==> src/rtl/io_pkg.sv <==
// Shared types and helpers for the device I/O bank.
package io_pkg;

    typedef enum logic [1:0] {
        RD_IDLE = 2'd0,
        RD_WAIT = 2'd1,
        RD_ACK  = 2'd2
    } rd_state_t;

    // Channel-index width; a single channel still needs a 1-bit select.
    function automatic int unsigned ch_w(input int unsigned n);
        if (n <= 1) begin
            return 1;
        end
        return $clog2(n);
    endfunction

endpackage

==> src/rtl/io_fifo.sv <==
// Synchronous FIFO with first-word fall-through read data.
// A push into a full FIFO succeeds only when a pop happens in the same cycle.
module io_fifo #(
    parameter int unsigned W     = 32,
    parameter int unsigned DEPTH = 4
) (
    input  logic         clk,
    input  logic         rst,
    input  logic         push,
    input  logic         pop,
    input  logic [W-1:0] wdata,
    output logic [W-1:0] rdata,
    output logic         full,
    output logic         empty
);
    localparam int unsigned AW = $clog2(DEPTH);

    logic [W-1:0]  r_mem [DEPTH];
    logic [AW-1:0] r_wr_ptr;
    logic [AW-1:0] r_rd_ptr;
    logic [AW:0]   r_count;
    logic          w_do_push;
    logic          w_do_pop;

    assign empty     = (r_count == '0);
    assign full      = (r_count == (AW+1)'(DEPTH));
    assign w_do_pop  = pop && !empty;
    assign w_do_push = push && (!full || w_do_pop);
    assign rdata     = r_mem[r_rd_ptr];

    always_ff @(posedge clk or posedge rst) begin
        if (rst) begin
            r_wr_ptr <= '0;
            r_rd_ptr <= '0;
            r_count  <= '0;
        end else begin
            if (w_do_push) begin
                r_wr_ptr <= r_wr_ptr + AW'(1);
            end
            if (w_do_pop) begin
                r_rd_ptr <= r_rd_ptr + AW'(1);
            end
            case ({w_do_push, w_do_pop})
                2'b10:   r_count <= r_count + (AW+1)'(1);
                2'b01:   r_count <= r_count - (AW+1)'(1);
                default: r_count <= r_count;
            endcase
        end
    end

    // Storage needs no reset; only entries behind valid pointers are ever read.
    always_ff @(posedge clk) begin
        if (w_do_push) begin
            r_mem[r_wr_ptr] <= wdata;
        end
    end

endmodule

==> src/rtl/io_port_bank.sv <==
// Multi-channel device I/O bank: synchronised input capture into per-channel
// FIFOs, a request/ready read handshake, and channel-addressed output writes.
module io_port_bank
    import io_pkg::*;
#(
    parameter int unsigned CH    = 4,
    parameter int unsigned W     = 32,
    parameter int unsigned DEPTH = 4
) (
    input  logic                 clk,
    input  logic                 rst,
    input  logic [CH*W-1:0]      dev_in,
    input  logic [CH-1:0]        enter_in,
    input  logic                 in_req,
    input  logic [ch_w(CH)-1:0]  in_ch,
    output logic                 in_ready,
    output logic [W-1:0]         in_data,
    input  logic                 out_req,
    input  logic [ch_w(CH)-1:0]  out_ch,
    input  logic [W-1:0]         out_data,
    output logic [CH*W-1:0]      dev_out,
    output logic [CH-1:0]        enter_out,
    output logic                 wake_up,
    output logic [CH-1:0]        overflow,
    input  logic                 ovf_clr
);
    localparam int unsigned CW = ch_w(CH);

    logic [CH-1:0]   r_sync1;
    logic [CH-1:0]   r_sync2;
    logic [CH-1:0]   r_prev;
    logic [CH-1:0]   w_edge;
    logic [CH-1:0]   w_full;
    logic [CH-1:0]   w_empty;
    logic [CH-1:0]   w_pop;
    logic [CH-1:0]   w_ovf_set;
    logic [W-1:0]    w_rdata [CH];

    rd_state_t       r_state;
    rd_state_t       w_state_nxt;
    logic [CW-1:0]   r_ch;
    logic [CW-1:0]   w_ch_nxt;
    logic            r_in_ready;
    logic            w_in_ready_nxt;
    logic [W-1:0]    r_in_data;
    logic [W-1:0]    w_in_data_nxt;
    logic            w_pop_en;
    logic [CW-1:0]   w_pop_ch;

    logic            w_req_valid;
    logic            w_req_empty;
    logic [W-1:0]    w_req_data;
    logic            w_wait_empty;
    logic [W-1:0]    w_wait_data;

    logic [CH*W-1:0] r_dev_out;
    logic [CH-1:0]   r_enter_out;
    logic            r_wake_up;
    logic [CH-1:0]   r_overflow;

    // Input strobe synchroniser and rising-edge detector.
    always_ff @(posedge clk or posedge rst) begin
        if (rst) begin
            r_sync1 <= '0;
            r_sync2 <= '0;
            r_prev  <= '0;
        end else begin
            r_sync1 <= enter_in;
            r_sync2 <= r_sync1;
            r_prev  <= r_sync2;
        end
    end

    assign w_edge = r_sync2 & ~r_prev;

    for (genvar gi = 0; gi < CH; gi++) begin : g_ch
        io_fifo #(
            .W     (W),
            .DEPTH (DEPTH)
        ) u_fifo (
            .clk   (clk),
            .rst   (rst),
            .push  (w_edge[gi]),
            .pop   (w_pop[gi]),
            .wdata (dev_in[gi*W +: W]),
            .rdata (w_rdata[gi]),
            .full  (w_full[gi]),
            .empty (w_empty[gi])
        );
    end

    // Look up FIFO status for the requested and the latched channel.
    always_comb begin
        w_req_valid  = 1'b0;
        w_req_empty  = 1'b1;
        w_req_data   = '0;
        w_wait_empty = 1'b1;
        w_wait_data  = '0;
        for (int i = 0; i < CH; i++) begin
            if (in_ch == CW'(i)) begin
                w_req_valid = 1'b1;
                w_req_empty = w_empty[i];
                w_req_data  = w_rdata[i];
            end
            if (r_ch == CW'(i)) begin
                w_wait_empty = w_empty[i];
                w_wait_data  = w_rdata[i];
            end
        end
    end

    always_ff @(posedge clk or posedge rst) begin
        if (rst) begin
            r_state    <= RD_IDLE;
            r_ch       <= '0;
            r_in_ready <= 1'b0;
            r_in_data  <= '0;
        end else begin
            r_state    <= w_state_nxt;
            r_ch       <= w_ch_nxt;
            r_in_ready <= w_in_ready_nxt;
            r_in_data  <= w_in_data_nxt;
        end
    end

    // Read handshake; an out-of-range channel is acknowledged with zero data.
    always_comb begin
        w_state_nxt    = r_state;
        w_ch_nxt       = r_ch;
        w_in_ready_nxt = 1'b0;
        w_in_data_nxt  = r_in_data;
        w_pop_en       = 1'b0;
        w_pop_ch       = r_ch;
        case (r_state)
            RD_IDLE: begin
                if (in_req) begin
                    w_ch_nxt = in_ch;
                    if (!w_req_valid) begin
                        w_state_nxt    = RD_ACK;
                        w_in_ready_nxt = 1'b1;
                        w_in_data_nxt  = '0;
                    end else if (!w_req_empty) begin
                        w_state_nxt    = RD_ACK;
                        w_in_ready_nxt = 1'b1;
                        w_in_data_nxt  = w_req_data;
                        w_pop_en       = 1'b1;
                        w_pop_ch       = in_ch;
                    end else begin
                        w_state_nxt = RD_WAIT;
                    end
                end
            end
            RD_WAIT: begin
                if (!in_req) begin
                    w_state_nxt = RD_IDLE;
                end else if (!w_wait_empty) begin
                    w_state_nxt    = RD_ACK;
                    w_in_ready_nxt = 1'b1;
                    w_in_data_nxt  = w_wait_data;
                    w_pop_en       = 1'b1;
                    w_pop_ch       = r_ch;
                end
            end
            RD_ACK: begin
                w_state_nxt = RD_IDLE;
            end
            default: begin
                w_state_nxt = RD_IDLE;
            end
        endcase
    end

    always_comb begin
        w_pop = '0;
        for (int i = 0; i < CH; i++) begin
            w_pop[i] = w_pop_en && (w_pop_ch == CW'(i));
        end
    end

    // A push is dropped only when the FIFO is full and not popped this cycle.
    assign w_ovf_set = w_edge & w_full & ~w_pop;

    always_ff @(posedge clk or posedge rst) begin
        if (rst) begin
            r_dev_out   <= '0;
            r_enter_out <= '0;
            r_wake_up   <= 1'b0;
            r_overflow  <= '0;
        end else begin
            for (int i = 0; i < CH; i++) begin
                r_enter_out[i] <= out_req && (out_ch == CW'(i));
                if (out_req && (out_ch == CW'(i))) begin
                    r_dev_out[i*W +: W] <= out_data;
                end
            end
            r_wake_up  <= |(~w_empty);
            r_overflow <= (r_overflow & ~{CH{ovf_clr}}) | w_ovf_set;
        end
    end

    assign in_ready  = r_in_ready;
    assign in_data   = r_in_data;
    assign dev_out   = r_dev_out;
    assign enter_out = r_enter_out;
    assign wake_up   = r_wake_up;
    assign overflow  = r_overflow;

endmodule

==> config.mk <==
export PLATFORM = asap7
export DESIGN_NAME = io_port_bank
export DESIGN_NICKNAME = d
export VERILOG_FILES = /design/src/rtl/io_pkg.sv /design/src/rtl/io_fifo.sv /design/src/rtl/io_port_bank.sv
export SDC_FILE = /design/constraint.sdc
export NUM_CORES = 1
export LEC_CHECK = 0
export ABC_AREA = 1
export BUFFER_PORTS_ARGS = -buffer_cell BUFx2_ASAP7_75t_R
export CAP_MARGIN = 20
export CELL_PAD_IN_SITES_DETAIL_PLACEMENT = 0
export CELL_PAD_IN_SITES_GLOBAL_PLACEMENT = 1
export CORE_MARGIN = 1.2
export CORE_UTILIZATION = 40
export CORNER = BC
export CTS_CLUSTER_SIZE = 20
export DETAILED_ROUTE_END_ITERATION = 10
export GPL_TIMING_DRIVEN = 0
export PLACE_DENSITY_LB_ADDON = 0.1
export SYNTH_ARGS = -nofsm -noshare
export SYNTH_HDL_FRONTEND = slang
export SYNTH_SLANG_ARGS = --single-unit
==> constraint.sdc <==
# times in ps, capacitances in fF
create_clock -name clk -period 578 [get_ports clk]
set_clock_uncertainty 15 [all_clocks]
set_input_delay 28.9 -clock clk [delete_from_list [all_inputs] [get_ports clk]]
set_output_delay 28.9 -clock clk [all_outputs]
set_load 0.5 [all_outputs]
==> summary.txt, run 1 <==
Status -> finished clean
Synth Warn # -> 1
Largest area contributor in the netlist -> DFFHQNx1
Simple-gate portion of the synthesized area -> 21.1%
Area grow syn2layout -> 27.2%
Worst-path maximum fanout -> 10
Worst endpoint data arrival time -> 454 ps
Cell Pwr Density -> 15,000 nW/um2
RD Place Congestion -> 0.587
CP Class -> reg2reg
Max Clk Rate -> 2490 MHz
Top cells by area, synth -> DFFHQNx1 30%, AO21x1 16%, DFFASRHQNx1 16%, NOR2x1 7.8%, NAND2x1 6.5%
Main combinational cell family by area after synthesis -> compound AO/OA/AOI/OAI gates
Seq/Total Area, Yosys -> 45.9%
Crit path to -> g_ch[2].u_fifo.r_mem[0][30]
Fin Hold WS -> 1.65 ps
Total CTS buffers -> 42
Period minus WS final -> 402 ps
DRC -> 0
Nets@finish -> 5,684
M3 WL post-DR -> 7830 um
Slew Limit Fails -> 0
WL final -> 15,800 um
Maximum vdd drop -> 4030 uV
Hold Vio Cnt, Final -> 0
PnR worst setup slack -> 176 ps
Most common cell in the netlist -> AO21x1
Slew margin rel. -> 46.2%
Crit start category -> flip-flop
Row count -> 130
DP HPWL -> 11,200 um
Clk slew on worst S/H paths -> 17 ps
Core footprint -> 1240 um2
Max clock buf depth -> 3
Vias per cell -> 7.07
Root buffer cell -> BUFx8
Synth Register Bits -> 726
CTS Sinks -> 726
Tot GR Track Use -> 12.8%
R2R Path End -> g_ch[2].u_fifo.r_mem[0][30]
Post-synth ARST share -> 29.5%
Compound-Gate Fraction of Synth Area -> 24.6%
Worst path required time -> 630 ps
Synth cell count leaders -> 938 x AO21x1, 512 x DFFHQNx1, 448 x NOR2x1, 375 x NAND2x1, 356 x INVx1
Number of global-route vias before repair -> 36.7k
Main synth FF type -> DFFHQNx1
WL/cell -> 2.69 um
R2R setup slack -> 176 ps
DRT M2 WL -> 6250 um
Share of Yosys cell area claimed by the top area cell type -> 29.8%
R2R depth -> 15
Unique masters post-synth -> 34
Die W -> 37.8 um
H-tree depth -> 2
Crit Reg-Reg Startpoint -> g_ch[2].u_fifo.r_count[2]
IO Count -> 343
Max cap viols -> 0
Setup crit start -> g_ch[2].u_fifo.r_count[2]
Drt pass-1 iters -> 4
Hold Crit Start -> in_ch[1]
DIE HEIGHT -> 37.8 um
Routed wl M4 -> 1310 um
1st-iter DRT viols -> 782
CTS tree -> done
Die footprint -> 1430 um2
Port bufs -> 341
RSZ-0062 raised after global routing -> false
First-pass GRT wire length -> 22,500 um
CP endpoint kind -> flip-flop
ANT nets after route -> 0
Xor/xnor share of the synthesized area -> 0.768%
Post_cts resized -> 0
Endpoints failing setup -> 0
Starting density of the core -> 40.5%
Clock Latency Late Sink -> 81 ps
Leakage power -> 348 nW
Vias -> 41.5k
Share of layout cells above drive strength 1 -> 33.5%
Adder-cell area share of the yosys netlist -> 0%
Synthesized area per cell -> 0.130 um2
Dpl ws -> 198 ps
Mapped cell area -> 502 um2
GR Overflow Total -> 0
Worst hold path class -> in2reg
ANT cells -> 0
Post-Synthesis Cells -> 3,862
Worst-Margin Slew -> 172 ps
Largest net degree at the start of global routing -> 53
Final worst-path cycle share -> 69.5%
-- area by class of cell --
type                       count  area [um2]
sequential                   726         230
timing repair buffer        1392         102
tap                          326        9.51
clock inverter                 3       0.306
clock buffer                  66        14.9
multi-input combinational   2495         233
tie                          214        9.36
fill                        7076         602
buffer                       278        22.0
inverter                     362        16.0
-- registers in the layout (all words and copies together), names as in the netlist --
| name | flops |
|---|---|
| in_data | 32 |
| g_ch.u_fifo.r_wr_ptr | 8 |
| wake_up | 1 |
| r_sync2 | 4 |
| overflow | 4 |
| r_state | 2 |
| r_sync1 | 4 |
| in_ready | 1 |
| r_prev | 4 |
| g_ch.u_fifo.r_rd_ptr | 8 |
| enter_out | 4 |
| r_ch | 2 |
| dev_out | 128 |
| g_ch.u_fifo.r_mem | 512 |
| g_ch.u_fifo.r_count | 12 |
-- placed cells by master (no fill, tap or decap), types with 48 or more instances in the layout --
cell	n
AO21x1	938
TIEHIx1	214
DFFHQNx1	512
BUFx3	48
AND3x1	53
OR3x1	233
DFFASRHQNx1	214
NOR2x1	448
BUFx2	1623
NAND2x1	375
INVx1	355
AOI21x1	251
-- report_power, final --
part / total [mW] / internal [mW] / switching (mW)
clock: 1.39 / 0.705 / 0.686
combinational: 4.39 / 2.08 / 2.31
sequential: 3.80 / 3.26 / 0.542
-- through the flow --
step	instance area [um2]	util, %	std cells	power [mW]	setup TNS [ps]
finish	638	51.5	5862	9.58	0
global route	638	51.5	5862	9.86	0
CTS	632	51.0	5779	9.55	0
detailed placement	547	44.1	4746	7.91	0
global placement	545	44.0	4742	7.90	-5143
floorplan	511	-	4075	7.09	0
-- routing by layer --
| layer | up-vias | GRT usage (%) | part of all wire [%] |
|---|---|---|---|
| M6 | 0 | 0 | 0 |
| M3 | 2207 | 27.0 | 50 |
| M4 | 248 | 2.33 | 8.3 |
| M1 | 15700 | - | - |
| M2 | 23300 | 30.7 | 40 |
| M5 | 0 | 1.98 | 2.2 |
| M7 | - | 0 | 0 |
-- cell families after synthesis --
family | count (synthesis)
and+or+nand+nor | 1175
DFF | 726
buffers and inverters | 640
xor gates and xnor gates | 24
AOI/OAI and AO/OA | 1296
other | 1
-- repair_timing --
action                    in CTS  in global routing
hold endpoints to repair     706                 61
setup buffers                  0                  0
hold buffers                 964                 83
-- critical path, stage by stage (launching register included) --
cell and delay (ps):
DFFASRHQNx1 57, NAND3x1 29, NOR2x1 12, NOR2x1 10, NAND2x1 10, AOI21x1 20
OAI21x1 29, NAND3x2 37, NAND2x1 11, NAND2x1 25, INVx2 15, NAND2x1 32
BUFx3 33, NAND2x1 13, OAI21x1 7, BUFx2 15
-- how the worst min path moves through the flow --
stage / endpoint / depth (start not counted)
floorplan: r_sync1[0] / 0
global placement: r_sync1[2] / 1
detailed placement: r_sync1[2] / 1
CTS: r_sync1[1] / 3
global route: r_state[0] / 6
finish: r_state[0] / 6
No activity file was read; power rests on OpenSTA's default activity.
==> run 2, diff against run 1 <==
clock period = 334 ps   (was 578 ps; I/O delays follow)
==> summary.txt, run 2 (synthesis results as in run 1) <==
Commonest non-fill, non-tap cell in the layout -> BUFx2
Clk slew on worst S/H paths -> 15 ps
Die footprint -> 1430 um2
Max reg flops -> 512
Largest Register -> g_ch.u_fifo.r_mem
Share of layout cells above drive strength 1 -> 34.7%
Slew Limit Fails -> 0
Root buffer cell -> BUFx8
GR Overflow Total -> 0
ANT cells -> 0
RD Place Congestion -> 0.593
Failing checks -> setup timing
Row count -> 130
Max Clk Rate -> 2980 MHz
ANT nets after route -> 0
CTS tree -> done
Vias per cell -> 7.02
DRC -> 0
Hold Crit Start -> in_req
CP Class -> reg2reg
Pwr Total -> 16.6 mW
Port bufs -> 341
Leakage power -> 358 nW
Slew margin rel. -> 30.8%
Worst path required time -> 385 ps
Crit Reg-Reg Startpoint -> g_ch[0].u_fifo.r_count[0]
CP peak stage delay -> 47 ps
WL/cell -> 2.67 um
CP endpoint kind -> flip-flop
Fin Hold WS -> 4.08 ps
IO Count -> 343
Status -> finished with violations
Final worst-path cycle share -> 100%
Endpoints failing setup -> 12
WL final -> 15,800 um
M3 usage -> 26.6%
Tot GR Track Use -> 12.7%
RSZ-0062 raised after global routing -> true
H-tree depth -> 2
CP Buf/Inv Count -> 5
Hold Path Depth -> 6
Area grow syn2layout -> 29.3%
Drt pass-1 iters -> 5
Finished Core Util -> 52.3%
R2R setup slack -> -1 ps
Largest net degree at the start of global routing -> 88
CTS Sinks -> 726
Most frequent cells in the layout -> 1,601 x BUFx2, 937 x AO21x1, 512 x DFFHQNx1
Worst-path maximum fanout -> 10
Crit start category -> flip-flop
M4 Use GR -> 2.37%
Worst endpoint data arrival time -> 386 ps
Worst-Margin Slew -> 221 ps
Fin Setup TNS -> -9.31 ps
Hold Vio Cnt, Final -> 0
M2 usage -> 30.8%
First-pass GRT wire length -> 22,400 um
Total CTS buffers -> 42
Worst hold path class -> in2reg
Maximum vdd drop -> 8190 uV
R2R depth -> 15
Max clock buf depth -> 3
Top Usage Layer GRT -> M2
Die W -> 37.8 um
1st-iter DRT viols -> 610
Starting density of the core -> 40.5%
DIE HEIGHT -> 37.8 um
Period minus WS final -> 335 ps
Nets@finish -> 5,742
Clock Latency Late Sink -> 79 ps
Cell Pwr Density -> 25,600 nW/um2
PnR worst setup slack -> -1.41 ps
Worst Hold End -> r_state[1]
Worst path slowest cell -> DFFASRHQNx1
CP Cell Sequence -> NAND3x1, BUFx3, NOR2x1, NOR2x1, NAND3x1, OAI21x1, BUFx6f, NAND3x2, NAND2x1, NAND2x2, INVx3, BUFx12f, BUFx3, AO21x1, NAND2x1
R2R Path End -> g_ch[0].u_fifo.r_mem[0][12]
Core footprint -> 1240 um2
Max cap viols -> 0
Vias -> 41.6k
Crit path max-delay family -> simple AND/OR/NAND/NOR gates
Number of global-route vias before repair -> 36.5k
DP HPWL -> 11,100 um
run 2: how the worst max path moves through the flow:
stage	start	to	slack (ps)	depth (start not counted)
6_report	g_ch[0].u_fifo.r_count[0]	g_ch[0].u_fifo.r_mem[0][12]	-1	15
5_1_grt	g_ch[0].u_fifo.r_count[0]	g_ch[0].u_fifo.r_mem[0][12]	-8	15
4_1_cts	r_ch[1]	g_ch[2].u_fifo.r_wr_ptr[0]	0.5	14
3_5_place_dp	g_ch[0].u_fifo.r_count[2]	g_ch[2].u_fifo.r_mem[0][30]	-44	14
3_3_place_gp	g_ch[2].u_fifo.r_count[2]	g_ch[2].u_fifo.r_mem[0][22]	-45	14
2_1_floorplan	g_ch[3].u_fifo.r_count[1]	g_ch[1].u_fifo.r_mem[1][5]	21	14
run 2: per-stage QoR:
| step | area [um2] | cells | setup slack, ps |
|---|---|---|---|
| after CTS | 635 | 5809 | 0.522 |
| after detailed placement | 546 | 4744 | -43.5 |
| final | 648 | 5922 | -1.41 |
| after global routing | 648 | 5922 | -7.71 |
| after floorplan | 511 | 4075 | 21.3 |
| after global placement | 545 | 4742 | -45.0 |
run 2: layout make-up:
cell class | instances | area, um2
fillers | 6906 | 591
multi-input cells | 2495 | 235
flip-flops and latches | 726 | 230
repair buffers | 1452 | 108
plain buffers | 276 | 24.4
inverters | 362 | 16.0
clock buffers | 71 | 16.0
well taps | 326 | 9.51
tie cells | 214 | 9.36
run 2: power breakdown:
part | internal (mW) | switching (mW)
Sequential | 5.64 | 0.916
Combinational | 3.56 | 4.02
Clock | 1.30 | 1.18
run 2: layer usage:
metal | wire length [um] | vias to the layer above
M1 | - | 15800
M6 | 0 | 0
M7 | 0 | -
M3 | 7810 | 2248
M5 | 376 | 2
M2 | 6360 | 23300
M4 | 1290 | 270
run 2: what timing repair did:
item,in CTS,in global routing
resized for setup,22,88
pin swaps,12,33
hold endpoints to repair,847,61
gates cloned,0,5
endpoints found under the setup margin,496,448
setup buffers,24,39
hold buffers,970,70
run 2: worst register-to-register path, stage by stage, from the launching register on:
cell and delay, ps:
DFFASRHQNx1 47, NAND3x1 17, BUFx3 19, NOR2x1 8, NOR2x1 13, NAND3x1 23
OAI21x1 21, BUFx6f 19, NAND3x2 11, NAND2x1 12, NAND2x2 20, INVx3 24
BUFx12f 20, BUFx3 21, AO21x1 24, NAND2x1 8
==> run 3, diff against run 2 <==
CORE_UTILIZATION = 35   (was 40)
PLACE_DENSITY = 0.72   (was default)
PLACE_DENSITY_LB_ADDON = default   (was 0.1)
==> summary.txt, run 3 (synthesis results as in run 1) <==
Clk slew on worst S/H paths -> 15 ps
Commonest non-fill, non-tap cell in the layout -> BUFx2
Sw frac -> 37.1%
First-pass GRT wire length -> 22,600 um
RSZ-0062 raised after global routing -> true
Max clock buf depth -> 3
CTS Sinks -> 726
Crit Reg-Reg Startpoint -> g_ch[1].u_fifo.r_count[1]
DP HPWL -> 11,100 um
Crit path depth -> 14
Row count -> 139
Endpoints failing setup -> 5
Maximum vdd drop -> 9300 uV
Hold Crit Start -> dev_in[31]
Share of layout cells above drive strength 1 -> 35.2%
Total CTS buffers -> 43
GR Overflow Total -> 0
WL final -> 16,000 um
Combinational share of power -> 45.6%
M3 usage -> 22.6%
Worst Hold End -> g_ch[0].u_fifo.r_mem[0][31]
R2R Path End -> g_ch[2].u_fifo.r_mem[0][11]
1st-iter DRT viols -> 787
H-tree depth -> 2
R2R setup slack -> -0.7 ps
WL/cell -> 2.66 um
CP peak stage delay -> 52 ps
Placed cell count -> 4,766
Worst hold path class -> in2reg
Leakage power -> 362 nW
Vias -> 42.4k
Worst-Margin Slew -> 187 ps
Hold Vio Cnt, Final -> 0
Period minus WS final -> 335 ps
Worst path required time -> 387 ps
Cell Pwr Density -> 25,500 nW/um2
Drt pass-1 iters -> 4
Tot GR Track Use -> 11.3%
Slew Limit Fails -> 0
Worst path most repeated cell -> NAND2x1
DIE HEIGHT -> 40.3 um
ANT cells -> 0
M4 Use GR -> 2.46%
Final worst-path cycle share -> 100%
Failing checks -> setup timing
Largest Register -> g_ch.u_fifo.r_mem
Worst endpoint data arrival time -> 388 ps
Crit path max-delay family -> simple AND/OR/NAND/NOR gates
NetSw -> 6.19 mW
Die footprint -> 1620 um2
M3 WL post-DR -> 7620 um
Dpl ws -> -40.5 ps
Most frequent cells in the layout -> 1,650 x BUFx2, 938 x AO21x1, 512 x DFFHQNx1
Share of power burned in registers -> 39.4%
Fin Hold WS -> 2.55 ps
Max cap viols -> 0
Hold Path Depth -> 8
Clock Latency Late Sink -> 80 ps
CP Class -> reg2reg
RD Place Congestion -> 0.587
Slew margin rel. -> 41.6%
CP Cell Sequence -> AND2x2, NAND2x1, AOI21x1, OAI21x1, INVx1, OAI21x1, NAND3x2, NAND2x1, NAND2x2, BUFx6f, BUFx3, BUFx2, OR3x1, NAND2x1
Max Clk Rate -> 2990 MHz
IO Count -> 343
PnR worst setup slack -> -0.699 ps
Port bufs -> 341
R2R depth -> 14
Clk pwr share -> 15.1%
Worst-path maximum fanout -> 10
CTS tree -> done
Die W -> 40.3 um
Number of global-route vias before repair -> 36.3k
ANT nets after route -> 0
Largest net degree at the start of global routing -> 79
Routed wl M4 -> 1720 um
M2 usage -> 28.4%
DRT M2 WL -> 6340 um
Starting density of the core -> 35.4%
Core footprint -> 1420 um2
Nets@finish -> 5,802
Root buffer cell -> BUFx8
Final Non-Filler Cells -> 6,006
Internal -> 10.5 mW
Status -> finished with violations
Crit start category -> flip-flop
Vias per cell -> 7.05
CP Buf/Inv Count -> 4
Worst path slowest cell -> DFFASRHQNx1
CP endpoint kind -> flip-flop
Finished Core Util -> 46.1%
Area grow syn2layout -> 30.4%
Max reg flops -> 512
DRC -> 0
Top Usage Layer GRT -> M2
## run 3: layout make-up
cell class              instances  area, um2
clock inverters                 5       1.12
tie cells                     214       9.36
repair buffers               1508        112
multi-input cells            2497        234
flip-flops and latches        726        230
plain buffers                 277       24.8
inverters                     362       16.0
fillers                      7347        765
well taps                     348       10.1
clock buffers                  69       15.4
## run 3: worst max-delay path by stage
stage | from | to | slack [ps]
6_report | g_ch[1].u_fifo.r_count[1] | g_ch[2].u_fifo.r_mem[0][11] | -0.7
5_1_grt | g_ch[1].u_fifo.r_count[1] | g_ch[0].u_fifo.r_mem[1][21] | -10
4_1_cts | r_ch[1] | g_ch[2].u_fifo.r_wr_ptr[1] | -2
3_5_place_dp | g_ch[0].u_fifo.r_count[2] | g_ch[2].u_fifo.r_mem[0][20] | -40
3_3_place_gp | g_ch[0].u_fifo.r_count[2] | g_ch[2].u_fifo.r_mem[0][30] | -39
2_1_floorplan | g_ch[3].u_fifo.r_count[1] | g_ch[1].u_fifo.r_mem[1][5] | 21
## run 3: power by group through the flow
stage          Clock (mW)  Sequential, mW  Combinational (mW)
4_1_cts              2.53            6.57                7.38
3_5_place_dp            0            6.69                6.97
5_1_grt              2.62            6.65                7.89
6_report             2.52            6.57                7.61
2_1_floorplan           0            6.57                5.69
3_3_place_gp            0            6.68                6.93
## run 3: timing repair
item,4_1_cts,5_1_grt
gates resized for setup,16,94
hold buffers,976,108
setup endpoints to repair,479,459
hold endpoints to repair,870,87
cloned,1,6
setup buffers,32,43
pin swaps,13,16
## run 3: per-layer routing
layer / vias up / share of wire (%)
M7: - / 0
M1: 16000 / -
M5: 0 / 1.9
M3: 2631 / 48
M2: 23600 / 40
M6: 0 / 0
M4: 199 / 11
## run 3: tightest hold or removal path, stage by stage
cell and delay [ps]:
BUFx2 11, BUFx2 12, BUFx2 12, BUFx2 12, INVx1 7, BUFx2 17, OR3x1 13, NAND2x1 6
## run 3: stage by stage
step / power [mW] / TNS [ps] / area, um2
2_1_floorplan: 12.3 / 0 / 511
3_3_place_gp: 13.6 / -8018 / 546
3_5_place_dp: 13.7 / -8656 / 547
4_1_cts: 16.5 / -8.38 / 638
5_1_grt: 17.2 / -1094 / 654
6_report: 16.7 / -2.45 / 654
